**config.mk**
```make
export PLATFORM = ihp-sg13g2
export DESIGN_NAME = demux_stream_n
export DESIGN_NICKNAME = d
export VERILOG_FILES = /design/src/rtl/demux_stream_n.sv
export SDC_FILE = /design/constraint.sdc
export NUM_CORES = 1
export LEC_CHECK = 0
export BUFFER_PORTS_ARGS = -buffer_cell sg13g2_buf_2
export CAP_MARGIN = 20
export CELL_PAD_IN_SITES_DETAIL_PLACEMENT = 0
export CELL_PAD_IN_SITES_GLOBAL_PLACEMENT = 1
export CORE_MARGIN = 22
export CORE_UTILIZATION = 42
export DETAILED_ROUTE_END_ITERATION = 10
export GPL_TIMING_DRIVEN = 0
export PLACE_DENSITY_LB_ADDON = 0.1
export SYNTH_ARGS = -nofsm -noshare
export SYNTH_HDL_FRONTEND = slang
export SYNTH_SLANG_ARGS = --single-unit
```
**constraint.sdc**
```tcl
create_clock -name clk -period 1.35 [get_ports clk]
set_clock_uncertainty 0.2 [all_clocks]
set_input_delay 0.0675 -clock clk [delete_from_list [all_inputs] [get_ports clk]]
set_output_delay 0.0675 -clock clk [all_outputs]
set_load 0.005 [all_outputs]
```
**src/rtl/demux_stream_n.sv**
```systemverilog
// demux_stream_n: registered 1-to-N valid/ready stream demultiplexer.
// Each channel owns a one-word output buffer. The input can unicast to one
// channel or broadcast to all of them. Words addressed to a nonexistent
// channel are accepted and discarded, and a saturating counter tracks them.
module demux_stream_n #(
  parameter int DATA_W = 8,
  parameter int N_OUT  = 8,
  parameter int SEL_W  = $clog2(N_OUT),
  parameter int CNT_W  = 8
) (
  input  logic                    clk,
  input  logic                    rst_n,
  input  logic                    enable,
  input  logic                    in_valid,
  input  logic [DATA_W-1:0]       in_data,
  input  logic [SEL_W-1:0]        in_sel,
  input  logic                    in_bcast,
  output logic                    in_ready,
  output logic [N_OUT-1:0]        out_valid,
  output logic [N_OUT*DATA_W-1:0] out_data,
  input  logic [N_OUT-1:0]        out_ready,
  output logic                    drop_err,
  output logic [CNT_W-1:0]        drop_cnt
);

  localparam logic [CNT_W-1:0] CNT_MAX = '1;
  localparam logic [SEL_W:0]   N_OUT_W = (SEL_W+1)'(N_OUT);

  logic [N_OUT-1:0]        out_valid_q, out_valid_d;
  logic [N_OUT*DATA_W-1:0] out_data_q, out_data_d;
  logic                    drop_err_q, drop_err_d;
  logic [CNT_W-1:0]        drop_cnt_q, drop_cnt_d;

  logic [N_OUT-1:0] can_take;
  logic [N_OUT-1:0] load;
  logic             sel_in_range;
  logic             xfer;
  logic             drop;

  // A buffer can take a word when it is empty or is being drained this cycle.
  assign can_take     = ~out_valid_q | out_ready;
  assign sel_in_range = ({1'b0, in_sel} < N_OUT_W);
  assign xfer         = in_valid & in_ready;
  assign drop         = xfer & ~in_bcast & ~sel_in_range;

  // Input acceptance depends only on the mode, the target buffers and enable;
  // holding it low in reset keeps the producer from seeing a spurious accept.
  always_comb begin
    in_ready = 1'b0;
    if (rst_n && enable) begin
      if (in_bcast) begin
        in_ready = &can_take;
      end else if (sel_in_range) begin
        in_ready = can_take[in_sel];
      end else begin
        in_ready = 1'b1;
      end
    end
  end

  // Next buffer state: load on transfer to this channel, otherwise drain on handshake.
  always_comb begin
    load        = '0;
    out_valid_d = out_valid_q;
    out_data_d  = out_data_q;
    for (int k = 0; k < N_OUT; k++) begin
      load[k] = xfer & (in_bcast | (sel_in_range & (in_sel == SEL_W'(k))));
      if (load[k]) begin
        out_valid_d[k]                     = 1'b1;
        out_data_d[k*DATA_W +: DATA_W]     = in_data;
      end else if (out_valid_q[k] && out_ready[k]) begin
        out_valid_d[k]                     = 1'b0;
      end
    end
  end

  // Drop reporting: one-cycle pulse per dropped word and a saturating tally.
  always_comb begin
    drop_err_d = drop;
    drop_cnt_d = drop_cnt_q;
    if (drop && (drop_cnt_q != CNT_MAX)) begin
      drop_cnt_d = drop_cnt_q + 1'b1;
    end
  end

  // State registers; reset discards any buffered words.
  always_ff @(posedge clk or negedge rst_n) begin
    if (!rst_n) begin
      out_valid_q <= '0;
      out_data_q  <= '0;
      drop_err_q  <= 1'b0;
      drop_cnt_q  <= '0;
    end else begin
      out_valid_q <= out_valid_d;
      out_data_q  <= out_data_d;
      drop_err_q  <= drop_err_d;
      drop_cnt_q  <= drop_cnt_d;
    end
  end

  assign out_valid = out_valid_q;
  assign out_data  = out_data_q;
  assign drop_err  = drop_err_q;
  assign drop_cnt  = drop_cnt_q;

endmodule

```
[After elaboration in Yosys (flattened, before gate mapping)]
Index checks and enable logic that the tools add are counted.
Storage, ports and cells
  input bits: 24
  register bits after elaboration: 72
  output and inout bits: 82
Operators by class
  bitwise operators: 19
  reductions and logical operators: 19
  mux-type cells: 20
  eq/ne operators: 7
  magnitude comparators: 1
Operators with widths (number)
  $mux 1: 19
  $reduce_bool 2->1: 8
  $eq 3x3->1 const B: 4
  $and 1x1->1: 9
  $logic_and 1x1->1: 9
  $not 8->8: 1
  $or 1x1->1: 8
  $or 8x8->8: 1
  $reduce_and 8->1: 1
  $eq 3x2->1 const B: 2
  $lt 3x4->1 const B: 1
  $bmux 1 s3: 1
  $eq 3x1->1 const B: 1
  $logic_not 3->1: 1

[Logic depth before layout (Yosys ltp)]
Gate-level depths: netlist of the first run.
  word-level depth: 9
  gate-level depth with buffers: 8
  mapped depth without buffers: 5

[Worst setup path after synthesis of the first run]
Ideal clock, no wire load.
  path type: register to register
  start point: register out_valid_q[4] (netlist: out_valid[4])
  end point: register out_data_q[0] (netlist: out_data[0])
  stages on the path, launching flop included: 8
  slack: 0.099 ns
  data arrival time: 0.929 ns
  library setup time: 0.122 ns
  clock period less this slack: 1.251 ns
  required time: 1.028 ns
  path through: dfrbpq_1 > nand2b_1 > a221oi_1 > nand3b_1 > buf_4 > nand4_1 > buf_4 > mux2_1
Between the ends
  longest elaborated chain between the ends: 8
  elaborated cells on any way between the ends: 9
  classes of those cells: 4 x mux; 4 x bitwise; 1 x reduce/logical
Ends and longest elaborated chain
  start, declared: RTL line 29  | logic [N_OUT-1:0] out_valid_q, out_valid_d;
  start signal, assigned: RTL line 94  | out_valid_q <= out_valid_d;
  $not 8->8 (*): RTL line 41  | assign can_take = ~out_valid_q | out_ready;
  $or 8x8->8 (*): RTL line 41
  $bmux 1 s3: RTL line 54  | in_ready = can_take[in_sel];
  $mux 1 (not written as such): RTL line 54
  $mux 1 (*): RTL line 51  | if (in_bcast) begin
  $mux 1 (*): RTL line 50  | if (rst_n && enable) begin
  $and 1x1->1 (*): RTL line 43  | assign xfer = in_valid & in_ready;
  $and 1x1->1 (*): RTL line 67  | load[k] = xfer & (in_bcast | (sel_in_range & (in_sel == SEL_W'(k))));
  end signal, assigned: RTL line 95  | out_data_q <= out_data_d;
  end, declared: RTL line 30  | logic [N_OUT*DATA_W-1:0] out_data_q, out_data_d;
Every way passes the cells marked *; elsewhere a longest branch is shown, timed or not. The select of a mux whose other input is x is not followed.
A chain may end at the register's enable or synchronous reset.

[Final worst setup path of the first run]
  start point: register out_valid_q[4] (netlist: out_valid[4])
  end point: register out_data_q[3] (netlist: out_data[3])
Same word-level chain as after synthesis.

==> results.yml, run 1 <==
synth:
  synth_cell_type_count: 22
  ys_ff_latch: 72
  post-synth-top-area-cell: "dfrbpq_1"
  ys.warnings.count: 1
  yosys-top-cells-area: "dfrbpq_1, mux2_1, buf_4"
  syn-cell-area_um2: 5520
  yosysSeqAreaShare_pct: 63.9
  synth_top_area_share_pct: 63.9
  syn_inst: 220
  avgSynthCellArea_um2: 25.1
power_and_ir_drop:
  leakage_nw: 384
  ir_worst_vdd_mv: 10.8
  power.share.switching_pct: 18.2
  seq_power_share_pct: 59.8
  cellPowerDensity_nw_per_um2: 823
  power_switching_w: 0.00119
  combPwrFrac_pct: 17.5
  clkPwrFrac_pct: 22.8
  internal_power_w: 0.00533
timing:
  slew_headroom_pct: 90.9
  fanout_violations: 1
  hold_viol_final: 0
  setup_viol_count_final: 66
  tightestPinTransition_ns: 0.228
  post-route-period-util_pct: 113
  setup_ws_ns: -0.181
  fin_crit_ns: 1.53
  rsz0062_at_grt: "true"
  fmax_mhz: 653
  final_max_slew_viol_count: 0
  holdWs_ns: 0.0113
global_routing:
  grt_overflow_total: 0
  grt_pass1_vias: 2520
  track_usage_pct: 6.89
  grt_pass1_wl_mm: 18.8
  grt_max_degree: 17
  grt_antenna_before_repair: 0
die:
  die-area_um2: 25200
  row_count: 30
  die_y_um: 159
  ioPinCount: 106
  start_util_pct: 42.6
  tapCellCount: 0
  core-area_um2: 13000
  die_x_um: 159
finish:
  area_growth_pct: 43.4
  antenna_cells: 0
  fin_nets: 434
  post-route-cell-area_um2: 7910
  layout_common_cells: "buf_2, dfrbpq_1, mux2_1"
  fillers: 642
  drive_above_1_share_pct: 35.1
  final_common_cell: "buf_2"
detailed_routing:
  wl_per_cell_um: 30.4
  drt_iter0_drc: 70
  routedLengthmetal2_mm: 7.10
  drtPass1Iterations: 4
  metal4_length_um: 38
  viasPerCell: 5.42
  ant_nets: 0
  route.detailed.drc: 0
  vias: 2256
  drt-total-wl_mm: 12.7
  wl_metal3_mm: 5.53
critical_path:
  cp-end-kind: "flop"
  r2r_start: "out_valid[4]"
  critPathMaxStageDelay_ns: 0.18
  cp-startpoint: "out_valid[4]"
  critPathLaunchType: "flop"
  path_cells: "nand2b_1, a221oi_1, nand3b_1, buf_8, buf_1, nand4_1, buf_4, buf_16, mux2_1"
  rrSetupSlack_ns: -0.18
  reg2reg_depth: 9
  crit_path_max_fanout: 8
  cp.buffers_inverters: 4
  required_ns: 1.36
  path_class: "reg -> reg"
  cp_top_family: "buffers and inverters"
  r2r-end: "out_data[3]"
  crit_slowest_cell: "dfrbpq_1"
  worst-path-stages: 9
  worstSetupEndpoint: "out_data[3]"
  crit_arrival_ns: 1.54
status:
  violations: "max-fanout violations, negative setup slack"
  status: "complete, but fails checks"
place:
  dp_hpwl_mm: 9.30
  port_buffers: 96
  place_area_um2: 6620
  globalplace.congestion: 0.559
clock_tree:
  clock_latency_ns: 0.33
  h-tree-depth: 4
  cts.reportedPaths.clkPinSlew_ns: 0.03
  ctsRootBufferMaster: "buf_4"
  cts_tree: "done"
  cts.sinks: 72
  cts_made_buffers: 17
  clockBufferDepth: 2
min_path:
  min_path_type: "in -> async"
flow_run:
  max_cap_violations: 0
## final cells by class
class / instances / area, µm² / area share [%]
inverters: 3 / 16.3 / 0.206
clock buffers: 17 / 392 / 4.95
repair buffers: 170 / 1990 / 25.1
clock inverters: 8 / 43.5 / 0.550
flip-flops and latches: 72 / 3530 / 44.6
multi-input cells: 123 / 1740 / 22.0
tie cells: 9 / 65.3 / 0.825
plain buffers: 14 / 142 / 1.79
## worst reg2reg max path, stage by stage (launching register included)
cell	delay (ns)
dfrbpq_1	0.18
nand2b_1	0.10
a221oi_1	0.18
nand3b_1	0.17
buf_8	0.12
buf_1	0.07
nand4_1	0.05
buf_4	0.11
buf_16	0.08
mux2_1	0.16
## state kept, by name, summed over array words and instances, names as in the netlist
register / count
out_valid: 8
out_data: 64
## worst min-delay path by stage
stage	startpoint	end	slack, ns	depth (start not counted)
after floorplan	rst_n	out_data[0]	-0.04	0
after global placement	out_ready[2]	out_valid[2]	0.08	3
after detailed placement	out_ready[2]	out_valid[2]	0.08	3
after CTS	in_sel[1]	out_valid[1]	0.01	7
after global routing	rst_n	out_data[63]	0.03	3
final	rst_n	out_data[44]	0.01	3
## cells by family (layout without fill, tap and decap cells)
logic type / count (synthesis) / count (layout) / synth area share (%)
buffers and inverters: 24 / 212 / 4.70
other: 1 / 9 / 0.132
and+or+nand+nor: 45 / 45 / 7.63
AOI/OAI and AO/OA: 14 / 14 / 2.56
DFF: 72 / 72 / 63.9
muxes: 64 / 64 / 21.0
## metrics by stage
step	utilization, %	setup slack, ns	cells	total power (W)	TNS [ns]
4_1_cts	60.4	-0.140	407	0.00656	-4.07
2_1_floorplan	-	0.0991	228	0.00430	0
5_1_grt	61.1	-0.225	416	0.00678	-10.28
6_report	61.1	-0.181	416	0.00651	-6.96
3_5_place_dp	51.1	-0.597	348	0.00499	-38.63
3_3_place_gp	49.8	-0.765	324	0.00496	-56.94
## Yosys cell counts
cell type  count
mux2_1        64
a22oi_1        2
buf_4         10
and4_1         1
nand2b_1       7
buf_8          1
nor2_1         9
nand2_1        9
buf_1          9
nand3b_1       2
tielo          1
inv_1          3
nor2b_1        2
o21ai_1        1
a21oi_1        9
buf_2          1
nand2b_2       2
a221oi_1       2
dfrbpq_1      72
and2_1         2
nand4_1       10
nor2b_2        1
## per-layer routing
layer	track usage, %	vias to the layer above	share of wire, %
Metal5	0	-	0
Metal4	0	0	0.30
Metal3	10.7	10	44
Metal2	17.6	1043	56
Metal1	-	1203	-
## power groups by stage
stage               combinational (W)  clock [W]  sequential, W
CTS                           0.00116    0.00151        0.00390
detailed placement            0.00107          0        0.00392
global placement              0.00104          0        0.00392
floorplan                    0.000396          0        0.00390
global route                  0.00124    0.00159        0.00394
finish                        0.00114    0.00149        0.00389
## repair_timing
| item | in CTS | in global routing |
|---|---|---|
| gates resized for setup | 43 | 6 |
| hold buffers | 23 | 0 |
| cloned | 0 | 0 |
| hold endpoints to repair | 82 | 0 |
| endpoints found under the setup margin | 72 | 69 |
| setup buffers | 17 | 10 |
| pin swaps | 11 | 6 |
Power figures use the tool's default switching activity.
==> run 2, diff against run 1 <==
CTS_BUF_LIST = sg13g2_buf_8 sg13g2_buf_16   (was not set)
==> run 2 against run 1 <==
Against the previous run:
- the run still ends with max-fanout violations, negative setup slack unresolved
- total power grew 16%
- worst setup slack gained 0.046 ns
- design area grew 3.4%
- critical path type is now reg -> out
- critical endpoint is now in_ready
- largest cell class unchanged
==> results.yml, run 2 (synthesis gave the netlist of run 1 again) <==
status:
  status: "complete, but fails checks"
  violations: "max-fanout violations, negative setup slack"
timing:
  fin_tns_setup_ns: -6.77
  slew_headroom_pct: 90.7
  fin_crit_ns: 1.48
  setup_ws_ns: -0.135
  hold_viol_final: 0
  tightestPinTransition_ns: 0.233
  fmax_mhz: 674
  fanout_violations: 1
  setup_viol_count_final: 65
  final_max_slew_viol_count: 0
  post-route-period-util_pct: 110
  rsz0062_at_grt: "true"
die:
  die-area_um2: 25200
  row_count: 30
  core-area_um2: 13000
  die_y_um: 159
  die_x_um: 159
  start_util_pct: 42.6
  tapCellCount: 0
  ioPinCount: 106
critical_path:
  critPathLaunchType: "flop"
  cp.buffers_inverters: 3
  crit_path_max_fanout: 8
  path_class: "reg -> out"
  path_cells: "nand2b_1, buf_1, a21oi_1, nand3b_1, buf_8, and4_1, buf_2"
  cp-end-kind: "output pin"
  worst-path-stages: 7
  reg2reg_depth: 9
  cp_top_family: "simple AND/OR/NAND/NOR gates"
  crit_arrival_ns: 1.22
  required_ns: 1.08
  critPathMaxStageDelay_ns: 0.18
  crit_slowest_cell: "dfrbpq_1"
finish:
  final_common_cell: "buf_2"
  layout_common_cells: "buf_2, dfrbpq_1, mux2_1"
  post-route-cell-area_um2: 8190
  largest_reg_flops: 64
  fillers: 612
  antenna_cells: 0
  fin_nets: 428
  area_growth_pct: 48.4
  drive_above_1_share_pct: 35.4
clock_tree:
  cts_made_buffers: 17
  cts.reportedPaths.clkPinSlew_ns: 0.03
  h-tree-depth: 4
  ctsRootBufferMaster: "buf_8"
  clockBufferDepth: 2
  cts.sinks: 72
  clock_latency_ns: 0.29
  cts_tree: "done"
global_routing:
  grt_pass1_vias: 2494
  track_usage_pct: 6.80
  grt_antenna_before_repair: 0
  grt_max_degree: 17
  grt_pass1_wl_mm: 18.6
  grt_overflow_total: 0
place:
  globalplace.congestion: 0.559
  port_buffers: 96
  place_area_um2: 6620
  dp_hpwl_mm: 9.30
  preCtsSetupSlack_ns: -0.597
detailed_routing:
  ant_nets: 0
  wl_per_cell_um: 30.6
  viasPerCell: 5.49
  route.detailed.drc: 0
  vias: 2249
  drtPass1Iterations: 4
  drt_iter0_drc: 98
  drt-total-wl_mm: 12.5
power_and_ir_drop:
  leakage_nw: 377
  ir_worst_vdd_mv: 13.7
  cellPowerDensity_nw_per_um2: 919
flow_run:
  max_cap_violations: 0
min_path:
  min_path_type: "in -> reg"
  min_path_cells: 6
-- run 2: changes by cell type in the layout (fill, tap and decap cells not counted) --
cell           change
a21oi_1            +1
a21oi_2            -1
buf_1              -2
buf_16            +16
buf_4              -1
buf_8             -15
dlygate4sd3_1      -4
-- run 2: area by class of cell --
cell class / instances / area [µm²] / area share [%]
inverters: 3 / 16.3 / 0.199
multi-input cells: 123 / 1730 / 21.2
flip-flops and latches: 72 / 3530 / 43.1
clock inverters: 8 / 43.5 / 0.532
clock buffers: 17 / 749 / 9.15
plain buffers: 13 / 127 / 1.55
tie cells: 9 / 65.3 / 0.798
repair buffers: 165 / 1920 / 23.5
-- run 2: per-stage QoR --
stage          hold slack, ns  total power, W  instances  utilization [%]
2_1_floorplan         -0.0355         0.00430        228                -
3_3_place_gp           0.0836         0.00496        324             49.8
3_5_place_dp           0.0817         0.00499        348             51.1
4_1_cts               0.00799         0.00759        401             62.6
5_1_grt                0.0201         0.00780        410             63.2
6_report               0.0181         0.00753        410             63.2
-- run 2: timing repair --
item / 4_1_cts / 5_1_grt
pin swaps: 9 / 11
setup buffers: 15 / 12
endpoints found under the setup margin: 72 / 69
endpoints found under the hold margin: 82 / 0
hold buffers: 19 / 0
resized for setup: 43 / 4
-- run 2: worst paths after layout --
kind / slack, ns / to / start
max reg2reg: -0.12 / out_data[12] / out_valid[0]
min: 0.02 / out_valid[7] / in_sel[2]
min reg2reg: 0.11 / out_data[22] / out_data[22]
max: -0.13 / in_ready / out_valid[0]
max in group asynchronous: 0.25 / out_data[16] / rst_n
min in group asynchronous: 0.03 / out_data[33] / rst_n
-- run 2: routing by layer --
layer / vias up / wire length (µm) / global-route usage [%]
Metal1: 1192 / - / -
Metal2: 1051 / 7010 / 17.4
Metal3: 6 / 5500 / 10.6
Metal4: 0 / 41 / 0
Metal5: - / 0 / 0
-- run 2: worst register-to-register path, stage by stage, from the launching register on --
cell and delay (ns):
dfrbpq_1 0.18, nand2b_1 0.10, buf_1 0.10, a21oi_1 0.07, nand3b_1 0.17, buf_8 0.13
nand4_1 0.05, buf_4 0.11, buf_16 0.08, mux2_1 0.16
-- run 2: report_power, final --
part	total [W]	switching [W]	internal, W
sequential	0.00389	0.000197	0.00370
clock	0.00251	0.000719	0.00179
combinational	0.00112	0.000407	0.000717
total	0.00753	0.00132	0.00620
==> run 3, diff against run 2 <==
CTS_CLUSTER_DIAMETER = 40   (was not set)
SETUP_SLACK_MARGIN = 0.3   (was not set)
==> run 3 against run 2 <==
Against the previous run:
- the flow finishes with violations (negative hold slack, max-fanout violations, negative setup slack)
- maximum frequency grew 0.22%
- total power grew 0.28%
- worst setup slack gained 0.0033 ns
- first-iteration DRC count grew 29%
- non-clock buffer count shrank 1
- critical path depth shrank 1
- clock power is essentially flat
- routed wire length grew 2.2%
- sequential share of layout area shrank 0.46 points
- sequential power is essentially flat
- die area is the same
- final cell count shrank 0.24%
- largest power group unchanged
- highest routed layer unchanged
==> results.yml, run 3 (synthesis gave the netlist of run 1 again) <==
status:
  status: "complete, but fails checks"
  violations: "negative hold slack, max-fanout violations, negative setup slack"
power_and_ir_drop:
  combPwrFrac_pct: 15.0
  clkPwrFrac_pct: 33.3
  seq_power_share_pct: 51.7
  power.share.switching_pct: 17.7
  leakage_nw: 373
  power_w: 0.00755
  cellPowerDensity_nw_per_um2: 911
  ir_worst_vdd_mv: 6.65
  internal_power_w: 0.00621
  power_switching_w: 0.00134
timing:
  fin_crit_ns: 1.48
  setup_viol_count_final: 69
  tightestPinTransition_ns: 0.227
  slew_headroom_pct: 90.9
  fmax_mhz: 675
  rsz0062_at_grt: "true"
  setup_ws_ns: -0.131
  hold_viol_final: 1
  holdWs_ns: -0.120
  fanout_violations: 1
  final_max_slew_viol_count: 0
  post-route-period-util_pct: 110
finish:
  post-route-cell-area_um2: 8280
  fillers: 620
  fin_nets: 427
  multiInputGateArea_um2: 1740
  layout.cells.non_filler: 409
  fin_util_pct: 63.9
  final_common_cell: "buf_2"
  antenna_cells: 0
  layout_common_cells: "buf_2, dfrbpq_1, mux2_1"
  largest_reg_flops: 64
  drive_above_1_share_pct: 37.2
  area_growth_pct: 50.0
  seqCellArea_um2: 3530
place:
  place_area_um2: 6630
  dp.cells: 349
  globalplace.congestion: 0.566
  port_buffers: 96
  dp_hpwl_mm: 9.42
clock_tree:
  cts.sinks: 72
  clockBufferDepth: 2
  cts_made_buffers: 17
  clock_latency_ns: 0.29
  cts-hold-fix-buffers: 16
  cts.reportedPaths.clkPinSlew_ns: 0.03
  cts_tree: "done"
  h-tree-depth: 4
  ctsRootBufferMaster: "buf_8"
critical_path:
  crit_path_max_fanout: 8
  cp-end-kind: "output pin"
  path_class: "reg -> out"
  critPathLaunchType: "flop"
  crit_arrival_ns: 1.21
  required_ns: 1.08
global_routing:
  grt_overflow_total: 0
  grt_pass1_wl_mm: 18.8
  track_usage_pct: 6.99
  grt_antenna_before_repair: 0
  grt_pass1_vias: 2503
  grt_max_degree: 17
die:
  start_util_pct: 42.6
  die_x_um: 159
  row_count: 30
  die-area_um2: 25200
  core-area_um2: 13000
  die_y_um: 159
  tapCellCount: 0
  ioPinCount: 106
min_path:
  min_path_type: "in -> reg"
detailed_routing:
  ant_nets: 0
  routedLengthmetal2_mm: 6.71
  viasPerCell: 5.64
  metal4_length_um: 191
  wl_metal3_mm: 5.92
  drt_iter0_drc: 126
  wl_per_cell_um: 31.3
  drt-total-wl_mm: 12.8
  vias: 2305
  route.detailed.drc: 0
  drtPass1Iterations: 4
flow_run:
  max_cap_violations: 0
==> run 3: cell count changes in the layout (fill, tap and decap cells not counted), moves of 3 or more <==
cell           previous run  this run
buf_4                     7        10
dlygate4sd3_1            19        16
buf_8                     6        10
buf_2                   102        98
==> run 3: worst paths after layout <==
path / from / end / slack [ns] / cells after the start
hold reg to reg: out_data[16] / out_data[16] / 0.11 / 1
setup reg to reg: out_valid[2] / out_data[60] / -0.11 / 8
setup / recovery: out_valid[2] / in_ready / -0.13 / 6
min in group asynchronous: rst_n / out_data[45] / 0.03 / 3
hold / removal: out_ready[4] / out_valid[4] / -0.12 / 4
max in group asynchronous: rst_n / out_data[32] / 0.40 / 5
==> run 3: layer usage <==
layer	vias up	part of all wire [%]	GRT usage (%)
Metal5	-	0	0
Metal4	0	1.5	0
Metal3	28	46	11.3
Metal2	1087	52	17.3
Metal1	1190	-	-
==> run 3: repair_timing <==
item	in CTS	in global routing
setup endpoints to repair	73	73
pin swaps	10	6
hold endpoints to repair	73	1
resized for setup	45	14
setup buffers	13	6
gates cloned	0	0
==> run 3: power by group through the flow <==
stage | logic, W | clock network, W | registers, W
final | 0.00113 | 0.00251 | 0.00390
after global routing | 0.00124 | 0.00262 | 0.00396
after CTS | 0.00115 | 0.00254 | 0.00391
after detailed placement | 0.00108 | 0 | 0.00392
after global placement | 0.00104 | 0 | 0.00392
after floorplan | 0.000396 | 0 | 0.00390
==> run 3: stage by stage <==
stage          worst slack (ns)  setup TNS [ns]
3_5_place_dp             -0.586          -36.20
2_1_floorplan             0.115               0
3_3_place_gp             -0.751          -55.74
6_report                 -0.131           -6.06
5_1_grt                  -0.183          -10.73
4_1_cts                  -0.145           -6.69
==> run 3: layout make-up <==
| cell class | count | share of cell area (%) |
|---|---|---|
| timing repair buffer | 156 | 22.8 |
| buffer | 21 | 2.94 |
| tie | 9 | 0.789 |
| multi-input combinational | 123 | 21.0 |
| inverter | 3 | 0.197 |
| clock inverter | 8 | 0.526 |
| clock buffer | 17 | 9.05 |
| sequential | 72 | 42.6 |
==> run 3: worst max-delay path: stages (launching register included) <==
cell	delay, ns
dfrbpq_2	0.18
a221oi_1	0.20
nand3b_1	0.13
buf_4	0.10
buf_8	0.08
and4_1	0.16
buf_2	0.08
